## src/rtl/if_stage_if.sv

```systemverilog
// Instruction-memory bus between the fetch stage (master) and instruction memory (slave).
// Carries one request channel and one response channel.
interface if_stage_if;
    logic        req_valid;
    logic        req_ready;
    logic [63:0] req_addr;
    logic        resp_valid;
    logic [31:0] resp_data;
    logic        resp_err;

    modport master (
        output req_valid,
        output req_addr,
        input  req_ready,
        input  resp_valid,
        input  resp_data,
        input  resp_err
    );

    modport slave (
        input  req_valid,
        input  req_addr,
        output req_ready,
        output resp_valid,
        output resp_data,
        output resp_err
    );
endinterface

```

## src/rtl/if_stage.sv

```systemverilog
// Instruction fetch stage: one outstanding imem fetch, redirect/drop handling,
// misaligned-target and access-fault exceptions presented to decode.
module if_stage #(
    parameter logic [63:0] PC_RESET = 64'h0000_0000_8000_0000,
    parameter logic [31:0] NOP_INST = 32'h0000_0013
) (
    input  logic         clk,
    input  logic         rst,
    if_stage_if.master   imem,
    input  logic         i_redirect_valid,
    input  logic [63:0]  i_redirect_pc,
    input  logic         i_id_ready,
    output logic         o_inst_valid,
    output logic [31:0]  o_inst,
    output logic [63:0]  o_inst_addr,
    output logic [1:0]   o_if_excp
);

    typedef enum logic [1:0] {REQ, WAIT, HOLD, TRAP} state_t;

    state_t      r_state;
    state_t      w_state_next;
    logic [63:0] r_pc;
    logic [63:0] w_pc_next;
    logic [63:0] r_req_addr;
    logic [63:0] w_req_addr_next;
    logic        r_drop;
    logic        w_drop_next;
    logic [31:0] r_inst;
    logic [31:0] w_inst_next;
    logic [63:0] r_inst_addr;
    logic [63:0] w_inst_addr_next;
    logic [1:0]  r_excp;
    logic [1:0]  w_excp_next;
    logic        w_load;
    logic [63:0] w_target;

    always_ff @(posedge clk) begin
        if (rst) begin
            r_state     <= REQ;
            r_pc        <= PC_RESET;
            r_req_addr  <= PC_RESET;
            r_drop      <= 1'b0;
            r_inst      <= 32'h0;
            r_inst_addr <= 64'h0;
            r_excp      <= 2'b00;
        end else begin
            r_state     <= w_state_next;
            r_pc        <= w_pc_next;
            r_req_addr  <= w_req_addr_next;
            r_drop      <= w_drop_next;
            r_inst      <= w_inst_next;
            r_inst_addr <= w_inst_addr_next;
            r_excp      <= w_excp_next;
        end
    end

    // r_req_addr is kept apart from r_pc so a pending request stays stable across redirects.
    always_comb begin
        w_state_next     = r_state;
        w_pc_next        = r_pc;
        w_req_addr_next  = r_req_addr;
        w_drop_next      = r_drop;
        w_inst_next      = r_inst;
        w_inst_addr_next = r_inst_addr;
        w_excp_next      = r_excp;
        w_load           = 1'b0;
        w_target         = r_pc;

        case (r_state)
            REQ: begin
                if (i_redirect_valid) begin
                    w_pc_next   = i_redirect_pc;
                    w_drop_next = 1'b1;
                end
                if (imem.req_ready) begin
                    w_state_next = WAIT;
                end
            end
            WAIT: begin
                if (i_redirect_valid) begin
                    if (imem.resp_valid) begin
                        w_load   = 1'b1;
                        w_target = i_redirect_pc;
                    end else begin
                        w_pc_next   = i_redirect_pc;
                        w_drop_next = 1'b1;
                    end
                end else if (imem.resp_valid) begin
                    if (r_drop) begin
                        w_load   = 1'b1;
                        w_target = r_pc;
                    end else begin
                        w_inst_next      = imem.resp_err ? NOP_INST : imem.resp_data;
                        w_inst_addr_next = r_pc;
                        w_excp_next      = {imem.resp_err, 1'b0};
                        w_state_next     = HOLD;
                    end
                end
            end
            HOLD: begin
                if (i_redirect_valid) begin
                    w_load   = 1'b1;
                    w_target = i_redirect_pc;
                end else if (i_id_ready) begin
                    if (r_excp != 2'b00) begin
                        w_state_next = TRAP;
                    end else begin
                        w_load   = 1'b1;
                        w_target = r_pc + 64'd4;
                    end
                end
            end
            TRAP: begin
                if (i_redirect_valid) begin
                    w_load   = 1'b1;
                    w_target = i_redirect_pc;
                end
            end
            default: begin
                w_state_next = REQ;
            end
        endcase

        // A misaligned target is never fetched; it is presented directly as an exception.
        if (w_load) begin
            w_pc_next   = w_target;
            w_drop_next = 1'b0;
            if (w_target[1:0] != 2'b00) begin
                w_state_next     = HOLD;
                w_inst_next      = NOP_INST;
                w_inst_addr_next = w_target;
                w_excp_next      = 2'b01;
            end else begin
                w_state_next    = REQ;
                w_req_addr_next = w_target;
            end
        end
    end

    assign imem.req_valid = (r_state == REQ) && !rst;
    assign imem.req_addr  = r_req_addr;
    assign o_inst_valid   = (r_state == HOLD) && !rst;
    assign o_inst         = r_inst;
    assign o_inst_addr    = r_inst_addr;
    assign o_if_excp      = r_excp;

endmodule

```

## src/flat_wrapper.sv

```systemverilog
// flat-port wrapper written by rule: the top's interface ports become plain ports
module if_stage_flat 
#(
    parameter logic [63:0] PC_RESET = 64'h0000_0000_8000_0000,
    parameter logic [31:0] NOP_INST = 32'h0000_0013
)
  (clk, rst, i_redirect_valid, i_redirect_pc, i_id_ready, o_inst_valid, o_inst, o_inst_addr, o_if_excp, imem_req_valid, imem_req_addr, imem_req_ready, imem_resp_valid, imem_resp_data, imem_resp_err);
  if_stage_if imem_i ();
  input  logic clk;
  input  logic rst;
  input  logic i_redirect_valid;
  input  logic [63:0] i_redirect_pc;
  input  logic i_id_ready;
  output logic o_inst_valid;
  output logic [31:0] o_inst;
  output logic [63:0] o_inst_addr;
  output logic [1:0] o_if_excp;
  output wire logic [$bits(imem_i.req_valid)-1:0] imem_req_valid;
  output wire logic [$bits(imem_i.req_addr)-1:0] imem_req_addr;
  input wire logic [$bits(imem_i.req_ready)-1:0] imem_req_ready;
  input wire logic [$bits(imem_i.resp_valid)-1:0] imem_resp_valid;
  input wire logic [$bits(imem_i.resp_data)-1:0] imem_resp_data;
  input wire logic [$bits(imem_i.resp_err)-1:0] imem_resp_err;
  assign imem_req_valid = imem_i.req_valid;
  assign imem_req_addr = imem_i.req_addr;
  assign imem_i.req_ready = imem_req_ready;
  assign imem_i.resp_valid = imem_resp_valid;
  assign imem_i.resp_data = imem_resp_data;
  assign imem_i.resp_err = imem_resp_err;
  if_stage #(.PC_RESET(PC_RESET), .NOP_INST(NOP_INST)) u_core (.clk(clk), .rst(rst), .imem(imem_i), .i_redirect_valid(i_redirect_valid), .i_redirect_pc(i_redirect_pc), .i_id_ready(i_id_ready), .o_inst_valid(o_inst_valid), .o_inst(o_inst), .o_inst_addr(o_inst_addr), .o_if_excp(o_if_excp));
endmodule
```

## config.mk

```make
export PLATFORM = asap7
export DESIGN_NAME = if_stage_flat
export DESIGN_NICKNAME = d
export VERILOG_FILES = /design/src/rtl/if_stage_if.sv /design/src/rtl/if_stage.sv /design/src/flat_wrapper.sv
export SDC_FILE = /design/constraint.sdc
export NUM_CORES = 1
export LEC_CHECK = 0
export BUFFER_PORTS_ARGS = -buffer_cell BUFx2_ASAP7_75t_R
export CORE_ASPECT_RATIO = 1.5
export CORE_MARGIN = 1.5
export CORE_UTILIZATION = 51
export CORNER = TC
export DETAILED_ROUTE_END_ITERATION = 10
export GPL_TIMING_DRIVEN = 0
export PLACE_DENSITY = 0.8
export REMOVE_ABC_BUFFERS = 1
export SYNTH_ARGS = -nofsm -noshare
export SYNTH_HDL_FRONTEND = slang
export SYNTH_SLANG_ARGS = --single-unit
export TNS_END_PERCENT = 5
```

## constraint.sdc

```tcl
# times in ps, capacitances in fF
create_clock -name clk -period 470 [get_ports clk]
set_clock_uncertainty 5 [all_clocks]
set_input_delay 94 -clock clk [delete_from_list [all_inputs] [get_ports clk]]
set_output_delay 94 -clock clk [all_outputs]
set_load 1 [all_outputs]
```

==> results of run 1 <==
layout by cell type (no fill, tap or decap), types with 31 or more instances in the layout:
cell type,synthesis,final
AND2x2,53,53
AND3x1,34,31
AO21x1,91,88
AO22x1,45,45
BUFx2,157,265
DFFHQNx1,229,227
INVx1,238,234
NAND2x1,120,119
NOR2x1,61,60
OA211x2,122,122
OA21x2,132,132
OR2x2,66,65
OR3x1,77,74
OR4x1,59,56
worst max-delay path by stage:
| stage | startpoint | end |
|---|---|---|
| detailed placement | u_core.r_state[0] | u_core.o_inst_addr[19] |
| floorplan | u_core.r_state[0] | u_core.imem.req_addr[50] |
| finish | i_redirect_valid | u_core.o_inst_addr[46] |
| global route | u_core.o_if_excp[1] | u_core.o_inst_addr[57] |
| CTS | u_core.r_pc[10] | u_core.o_inst_addr[57] |
| global placement | u_core.r_state[0] | u_core.imem.req_addr[24] |
logic make-up after synthesis:
group,count (synthesis)
AOI/OAI and AO/OA,559
xor gates and xnor gates,35
buffers and inverters,402
DFF,229
and+or+nand+nor,512
per-stage QoR:
stage          setup TNS, ps  area, um^2
2_1_floorplan         -69261         197
3_3_place_gp         -130961         222
3_5_place_dp          -59732         229
4_1_cts                    0         236
5_1_grt                -3.37         236
6_report               -34.8         236
report_power, final:
part / internal (mW) / leakage, nW / switching, mW
Clock: 0.225 / 8.08 / 0.214
Combinational: 0.296 / 168 / 0.310
Sequential: 0.686 / 51.0 / 0.0782
Total: 1.21 / 227 / 0.602
cells in the mapped netlist, types with 4 or more instances:
master / count / area (um^2)
AND2x2: 53 / 4.64
AND3x1: 34 / 2.97
AND4x1: 5 / 0.510
AO21x1: 91 / 7.96
AO221x1: 18 / 2.62
AO222x2: 13 / 2.27
AO22x1: 45 / 5.90
AO31x2: 6 / 1.40
AO32x1: 15 / 1.75
AOI211x1: 15 / 2.62
AOI21x1: 22 / 2.57
AOI221x1: 7 / 1.43
AOI22x1: 13 / 1.90
BUFx2: 157 / 11.4
BUFx3: 7 / 0.612
DFFHQNx1: 229 / 66.8
INVx1: 238 / 10.4
NAND2x1: 120 / 10.5
NAND3x1: 4 / 0.642
NOR2x1: 61 / 5.34
NOR3x1: 12 / 1.92
OA211x2: 122 / 14.2
OA21x2: 132 / 13.5
OA222x2: 4 / 0.700
OA22x2: 11 / 1.60
OAI21x1: 14 / 1.63
OAI22x1: 27 / 3.94
OR2x2: 66 / 5.77
OR3x1: 77 / 6.74
OR4x1: 59 / 6.02
OR5x1: 20 / 2.33
XNOR2x2: 21 / 3.37
XOR2x2: 12 / 1.92
final cells by class:
cell class / count / area [um^2]
sequential: 229 / 66.8
clock inverter: 2 / 0.481
fill: 2099 / 170
clock buffer: 20 / 5.00
timing repair buffer: 311 / 27.4
inverter: 238 / 10.6
tap: 182 / 5.31
multi-input combinational: 1107 / 121
timing repair:
action                     CTS  global route
setup buffers               12             1
hold buffers                 0             0
gates cloned                 1             0
setup endpoints to repair  227            54
resized for setup           24            10
pin swaps                    3             3
flip-flops by register name (all words and copies together), names as in the netlist:
| name | cells |
|---|---|
| u_core.imem.req_addr | 64 |
| u_core.o_if_excp | 2 |
| u_core.o_inst | 32 |
| u_core.o_inst_addr | 64 |
| u_core.r_drop | 1 |
| u_core.r_pc | 64 |
| u_core.r_state | 2 |
worst reg2reg max path, stage by stage (launching register included):
cell and delay, ps:
DFFHQNx3 84, INVx6 32, AO21x2 50, AND3x2 55
BUFx6f 32, OAI21x1 22, AND3x4 45, BUFx6f 33
BUFx10 30, AO22x1 43, AO22x1 26
metal layers:
| layer | vias up | global-route usage | routed length, um | share of wire |
|---|---|---|---|---|
| M7 | - | 0 | 0 | 0 |
| M6 | 0 | 0 | 2 | 0.00033 |
| M5 | 2 | 0.0460 | 359 | 0.058 |
| M4 | 262 | 0.0414 | 833 | 0.14 |
| M3 | 1550 | 0.274 | 2990 | 0.49 |
| M2 | 9319 | 0.268 | 1960 | 0.32 |
| M1 | 6392 | - | - | - |
==> impl_metrics.toml, run 1 <==
[clock_tree]
clockRootBuffer = "BUFx8"
cts.sinks = 229
clock_path_buffers = 3
insertion_delay_ps = 85
cts-buffers-inserted = 14
cts_tree = "done"
htreeDepth = 1
clk_pin_slew_worst_paths_ps = 16

[critical_path]
cp_slowest_cell = "OR3x2"
r2r_slack_ps = 2
worstReg2RegStart = "u_core.r_state[0]"
critPathRequiredTime_ps = 533
cp_common_cell = "BUFx6f"
timing.rr.end = "u_core.o_inst_addr[53]"
worstSetupPathType = "primary input to flop"
rr_worst_depth = 10
endpoint_kind = "flop"
cp_num_cells = 9
crit_arrival_ps = 539
critPathMaxStageDelay_ps = 79
crit_fanout = 62
crit_buf_inv = 3
start_kind = "primary input"
path_delay_family = "simple AND/OR/NAND/NOR gates"
path_cells = "BUFx4f > OR3x2 > NAND3x2 > BUFx6f > BUFx6f > AND4x2 > AO21x2 > OA22x2 > OAI22x1"

[final_layout]
final_cells = 2089
drive_gt1_frac = 0.420
diodes = 0
nNetsFinal = 2004
utilization = 0.582
area_growth_pct = 13.0

[synthesis]
syn-cell-area_um2 = 209
synth_comb_area_leader = "compound AO/OA/AOI/OAI gates"
synth_xor_area_frac = 0.0270
synthAdderAreaFrac = 0
netlist_instances = 1737
ys.warnings.count = 1
synth_ff_type = "DFFHQNx1"
syn_avg_cell_area_um2 = 0.120
postSynth.asyncResetShare = 0
ys_types = 37
yosys.area_share.simple = 0.227
ys_seq_elements = 229
ys_seq_area_frac = 0.319
synth_compound_area_frac = 0.320

[floorplan]
start_util = 0.515
core-area_um2 = 406
die_w_um = 19.5
ioPinCount = 267
dieArea_um2 = 543
row_count = 91
die_height_um = 27.8

[power]
powerDensity_mw_per_mm2 = 7650
ir_worst_vdd_v = 0.00554
fin_total_pwr_mw = 1.81
p_leak_nw = 227

[route]
drt_iter0_drc = 369
vias_per_cell = 8.39
vias = 17525
first_pass_iters = 4
routed_wl_mm = 6.14
postRouteAntennaNets = 0
drc = 0
wire_per_inst_um = 2.94

[placed_design]
place_congestion = 0.587
hpwl_mm = 4.38
io_buffers = 266
place_ws_ps = -399
place_inst = 2053

[sta]
hold_viol = 0
max_freq_mhz = 2100
slew_viol_final = 0
fin_crit_sh = 1.01
period_minus_slack_ps = 476
max_slew_margin = 0.193
whs_ps = 37.6
worst_slew_pin_slew_ps = 258
setup_ws_ps = -5.65
setup_violations = 11
grt_setup_unrepaired = "true"

[global_routing]
grt_max_degree = 85
grt_pass1_wl_mm = 8.96
grt_use_total = 0.129
grt_pass1_vias = 15460
overflow = 0

[worst_hold_path]
hold_depth = 2
min_to = "u_core.o_inst[31]"
hp-start = "imem_resp_data[31]"
hold_path_class = "primary input to flop"

[status]
violations = "negative setup slack"
status = "finished with violations"

[job]
cap_viol_max_count = 0
Power figures use the tool's default switching activity.
==> run 2: changes to the inputs <==
--- a/config.mk
+++ b/config.mk
@@ -6,14 +6,13 @@
 export NUM_CORES = 1
 export LEC_CHECK = 0
 export BUFFER_PORTS_ARGS = -buffer_cell BUFx2_ASAP7_75t_R
-export CORE_ASPECT_RATIO = 1.5
 export CORE_MARGIN = 1.5
 export CORE_UTILIZATION = 51
 export CORNER = TC
 export DETAILED_ROUTE_END_ITERATION = 10
 export GPL_TIMING_DRIVEN = 0
 export PLACE_DENSITY = 0.8
-export REMOVE_ABC_BUFFERS = 1
+export SLEW_MARGIN = 40
 export SYNTH_ARGS = -nofsm -noshare
 export SYNTH_HDL_FRONTEND = slang
 export SYNTH_SLANG_ARGS = --single-unit
==> impl_metrics.toml, run 2 (synthesized netlist as in run 1, its figures left out) <==
[final_layout]
final_area_um2 = 241
drive_gt1_frac = 0.452
final_cells = 2200
mostFrequentLayoutCells = "BUFx2, INVx1, DFFHQNx1"
fillers = 2214
nNetsFinal = 2135
area_growth_pct = 14.9
utilization = 0.596
final_common_cell = "BUFx2"
diodes = 0

[power]
powerDensity_mw_per_mm2 = 7990
switching_share = 0.335
internal_power_mw = 1.28
p_sw_mw = 0.644
fin_total_pwr_mw = 1.92
p_leak_nw = 226
power_frac_seq = 0.382
comb_power_share = 0.344
p_clk_frac = 0.274
ir_worst_vdd_v = 0.00279

[clock_tree]
holdBufCountCts = 0
cts_tree = "done"
clockRootBuffer = "BUFx4"
clk_pin_slew_worst_paths_ps = 17
clock_path_buffers = 3
insertion_delay_ps = 107
htreeDepth = 1
cts.sinks = 229
cts-buffers-inserted = 29

[route]
top_layer = "M7"
wl_m4_mm = 1.26
postRouteAntennaNets = 0
vias_per_cell = 8.70
drt_iter0_drc = 635
wire_per_inst_um = 3.33
drt-m2-wl_mm = 2.20
first_pass_iters = 5
drc = 0
vias = 19141
routed_wl_mm = 7.32
dr_wl_m3_mm = 3.32

[sta]
fin_crit_sh = 0.993
max_slew_margin = 0.685
max_freq_mhz = 2140
whs_ps = 14.1
slew_viol_final = 0
setup_ws_ps = 3.41
period_minus_slack_ps = 467
setup_violations = 0
hold_viol = 0
grt_setup_unrepaired = "false"
worst_slew_pin_slew_ps = 101
tns_ps = 0

[global_routing]
grt_use_total = 0.156
grt_max_degree = 14
grt_pass1_wl_mm = 10.3
overflow = 0
grt_pass1_vias = 16715

[placed_design]
io_buffers = 264
place_congestion = 0.719
hpwl_mm = 5.59
placed_cell_area_um2 = 233
place_inst = 2149
place_ws_ps = -17.0

[critical_path]
critPathMaxStageDelay_ps = 73
path_delay_family = "simple AND/OR/NAND/NOR gates"
cp_common_cell = "OR5x1"
crit_buf_inv = 1
crit_fanout = 10
worstSetupPathType = "flop to flop"
start_kind = "flop"
critPathRequiredTime_ps = 555
endpoint_kind = "flop"
path_cells = "OR3x2 > OR5x1 > BUFx3 > OR5x1 > OR5x1 > XOR2x2 > AOI221x1 > OAI21x1"
crit_arrival_ps = 552
cp_slowest_cell = "DFFHQNx1"

[job]
cap_viol_max_count = 0

[synthesis]
syn_nets = 1840

[floorplan]
start_util = 0.519
ioPinCount = 267
die_w_um = 23.3
core-area_um2 = 404
dieArea_um2 = 541
die_height_um = 23.3
row_count = 74

[status]
status = "completed"

[worst_hold_path]
hold_path_class = "primary input to flop"
==> run 2: cell count changes in the layout (fill, tap and decap cells not counted), moves of 4 or more <==
cell	before	now
BUFx6f	15	0
BUFx2	265	430
BUFx10	16	4
BUFx8	3	26
BUFx16f	15	0
BUFx3	11	7
==> run 2: path summary, 6_finish.rpt <==
path                           startpoint                  endpoint  slack, ps  cells past startpoint
setup reg to reg           u_core.r_pc[3]  u_core.imem.req_addr[57]          3                      8
setup / recovery           u_core.r_pc[3]  u_core.imem.req_addr[57]          3                      8
hold reg to reg   u_core.imem.req_addr[1]   u_core.imem.req_addr[1]         55                      2
hold / removal         imem_resp_data[31]         u_core.o_inst[31]         14                      2
==> run 2: layout make-up <==
| cell class | count | area (um^2) | area share |
|---|---|---|---|
| flip-flops and latches | 229 | 66.8 | 0.278 |
| clock buffers | 50 | 7.58 | 0.0315 |
| clock inverters | 1 | 0.0729 | 0.000303 |
| plain buffers | 164 | 12.1 | 0.0501 |
| well taps | 148 | 4.32 | 0.0179 |
| inverters | 238 | 10.4 | 0.0433 |
| repair buffers | 264 | 19.2 | 0.0800 |
| multi-input cells | 1106 | 120 | 0.499 |
==> run 2: repair_timing <==
action,in CTS,in global routing
endpoints found under the setup margin,0,25
setup buffers,0,0
gates resized for setup,0,4
==> run 2: power groups by stage <==
stage	sequential [mW]	combinational (mW)	clock, mW
finish	0.735	0.662	0.526
floorplan	0.744	0.497	0
detailed placement	0.753	0.646	0
global route	0.737	0.678	0.546
global placement	0.752	0.638	0
CTS	0.734	0.649	0.524
==> run 2: layer usage <==
metal | GRT usage | vias to the layer above
M4 | 0.0666 | 448
M6 | 0 | 6
M5 | 0.0614 | 22
M1 | - | 6667
M7 | 0.00157 | -
M2 | 0.332 | 9866
M3 | 0.306 | 2132
==> run 3: changes to the inputs <==
--- a/config.mk
+++ b/config.mk
@@ -6,7 +6,7 @@
 export NUM_CORES = 1
 export LEC_CHECK = 0
 export BUFFER_PORTS_ARGS = -buffer_cell BUFx2_ASAP7_75t_R
-export CORE_MARGIN = 1.5
+export CORE_MARGIN = 1.2
 export CORE_UTILIZATION = 51
 export CORNER = TC
 export DETAILED_ROUTE_END_ITERATION = 10
==> impl_metrics.toml, run 3 (synthesized netlist as in run 1, its figures left out) <==
[sta]
period_minus_slack_ps = 469
worst_slew_pin_slew_ps = 96.3
setup_violations = 0
max_freq_mhz = 2130
max_slew_margin = 0.699
grt_setup_unrepaired = "false"
hold_viol = 0
fin_crit_sh = 0.998
slew_viol_final = 0

[route]
drt_iter0_drc = 534
wl_m4_mm = 1.24
dr_wl_m3_mm = 3.29
vias = 19124
routed_wl_mm = 7.18
drt-m2-wl_mm = 2.18
vias_per_cell = 8.69
wire_per_inst_um = 3.26
drc = 0
postRouteAntennaNets = 0
first_pass_iters = 4

[floorplan]
die_w_um = 22.7
core-area_um2 = 404
start_util = 0.519
row_count = 74
dieArea_um2 = 513
die_height_um = 22.7
ioPinCount = 267

[synthesis]
syn_nets = 1840

[critical_path]
crit_fanout = 10
critPathRequiredTime_ps = 553
worstSetupPathType = "flop to flop"
endpoint_kind = "flop"
r2r_slack_ps = 1
crit_arrival_ps = 552
rr_worst_depth = 8
start_kind = "flop"
timing.rr.end = "u_core.o_inst_addr[57]"
worstReg2RegStart = "u_core.r_pc[3]"

[global_routing]
grt_use_total = 0.161
grt_pass1_wl_mm = 10.1
grt_pass1_vias = 16845
grt_max_degree = 15
overflow = 0

[clock_tree]
clock_path_buffers = 3
cts_tree = "done"
cts-buffers-inserted = 29
htreeDepth = 1
cts.sinks = 229
insertion_delay_ps = 106
clk_pin_slew_worst_paths_ps = 17
clockRootBuffer = "BUFx4"

[power]
p_leak_nw = 227
powerDensity_mw_per_mm2 = 7990
fin_total_pwr_mw = 1.92
ir_worst_vdd_v = 0.00304

[status]
status = "completed"

[placed_design]
place_inst = 2149
io_buffers = 264
place_congestion = 0.698
hpwl_mm = 5.49

[job]
cap_viol_max_count = 0

[worst_hold_path]
hold_path_class = "primary input to flop"
min_to = "u_core.o_inst[20]"
hold_depth = 2
hp-start = "imem_resp_data[20]"

[final_layout]
multi_input_area_um2 = 120
diodes = 0
nNetsFinal = 2135
utilization = 0.596
final_common_cell = "BUFx2"
seq_area_um2 = 66.8
mostFrequentLayoutCells = "BUFx2, INVx1, DFFHQNx1"
drive_gt1_frac = 0.451
fillers = 2251
final_cells = 2200
area_growth_pct = 15.0
-- run 3: how the worst max path moves through the flow --
stage                               from                        to  cells past startpoint
after floorplan               i_id_ready  u_core.imem.req_addr[57]                      8
after CTS                 u_core.r_pc[8]    u_core.o_inst_addr[57]                      9
after global placement        i_id_ready  u_core.imem.req_addr[57]                      9
after global routing      u_core.r_pc[3]  u_core.imem.req_addr[57]                      8
after detailed placement      i_id_ready  u_core.imem.req_addr[57]                      9
final                     u_core.r_pc[3]    u_core.o_inst_addr[57]                      8
-- run 3: cell type report --
class	count	share of cell area
Multi-Input combinational cell	1106	0.499
Sequential cell	229	0.278
Timing Repair Buffer	264	0.0800
Buffer	164	0.0501
Inverter	238	0.0433
Clock buffer	49	0.0317
Tap cell	148	0.0179
Clock inverter	2	0.000606
-- run 3: timing repair --
| item | in CTS | in global routing |
|---|---|---|
| setup buffers | 0 | 0 |
| hold endpoints to repair | 0 | 0 |
| resized for setup | 0 | 3 |
| endpoints found under the setup margin | 0 | 26 |
| hold buffers | 0 | 0 |
-- run 3: metrics by stage --
| stage | worst slack (ps) | hold WS [ps] | instance area [um^2] | setup TNS (ps) |
|---|---|---|---|---|
| floorplan | 51.8 | 51.5 | 209 | 0 |
| global placement | -13.3 | 53.8 | 233 | -36.2 |
| detailed placement | -15.4 | 53.7 | 233 | -43.4 |
| CTS | 8.78 | 12.7 | 241 | 0 |
| global route | 0.428 | 8.68 | 241 | 0 |
| finish | 0.993 | 15.8 | 241 | 0 |
-- run 3: report_power, final --
group	switching [mW]	internal [mW]
logic	0.368	0.292
clock network	0.221	0.306
registers	0.0489	0.687
-- run 3: layer usage --
layer	GRT usage	vias to the layer above	share of wire
M5	0.0605	14	0.062
M2	0.349	9931	0.30
M7	0.00319	-	0.0019
M3	0.319	2111	0.46
M6	0.000243	4	0.0024
M1	-	6665	-
M4	0.0577	399	0.17
-- run 3: worst max-delay path, cell delays in order (launching register included) --
cell and delay (ps):
DFFHQNx2 75, OR3x1 52, OR5x1 64, BUFx3 34, OR5x1 62, OR5x1 59
XOR2x2 39, AOI221x1 34, OAI22x1 22
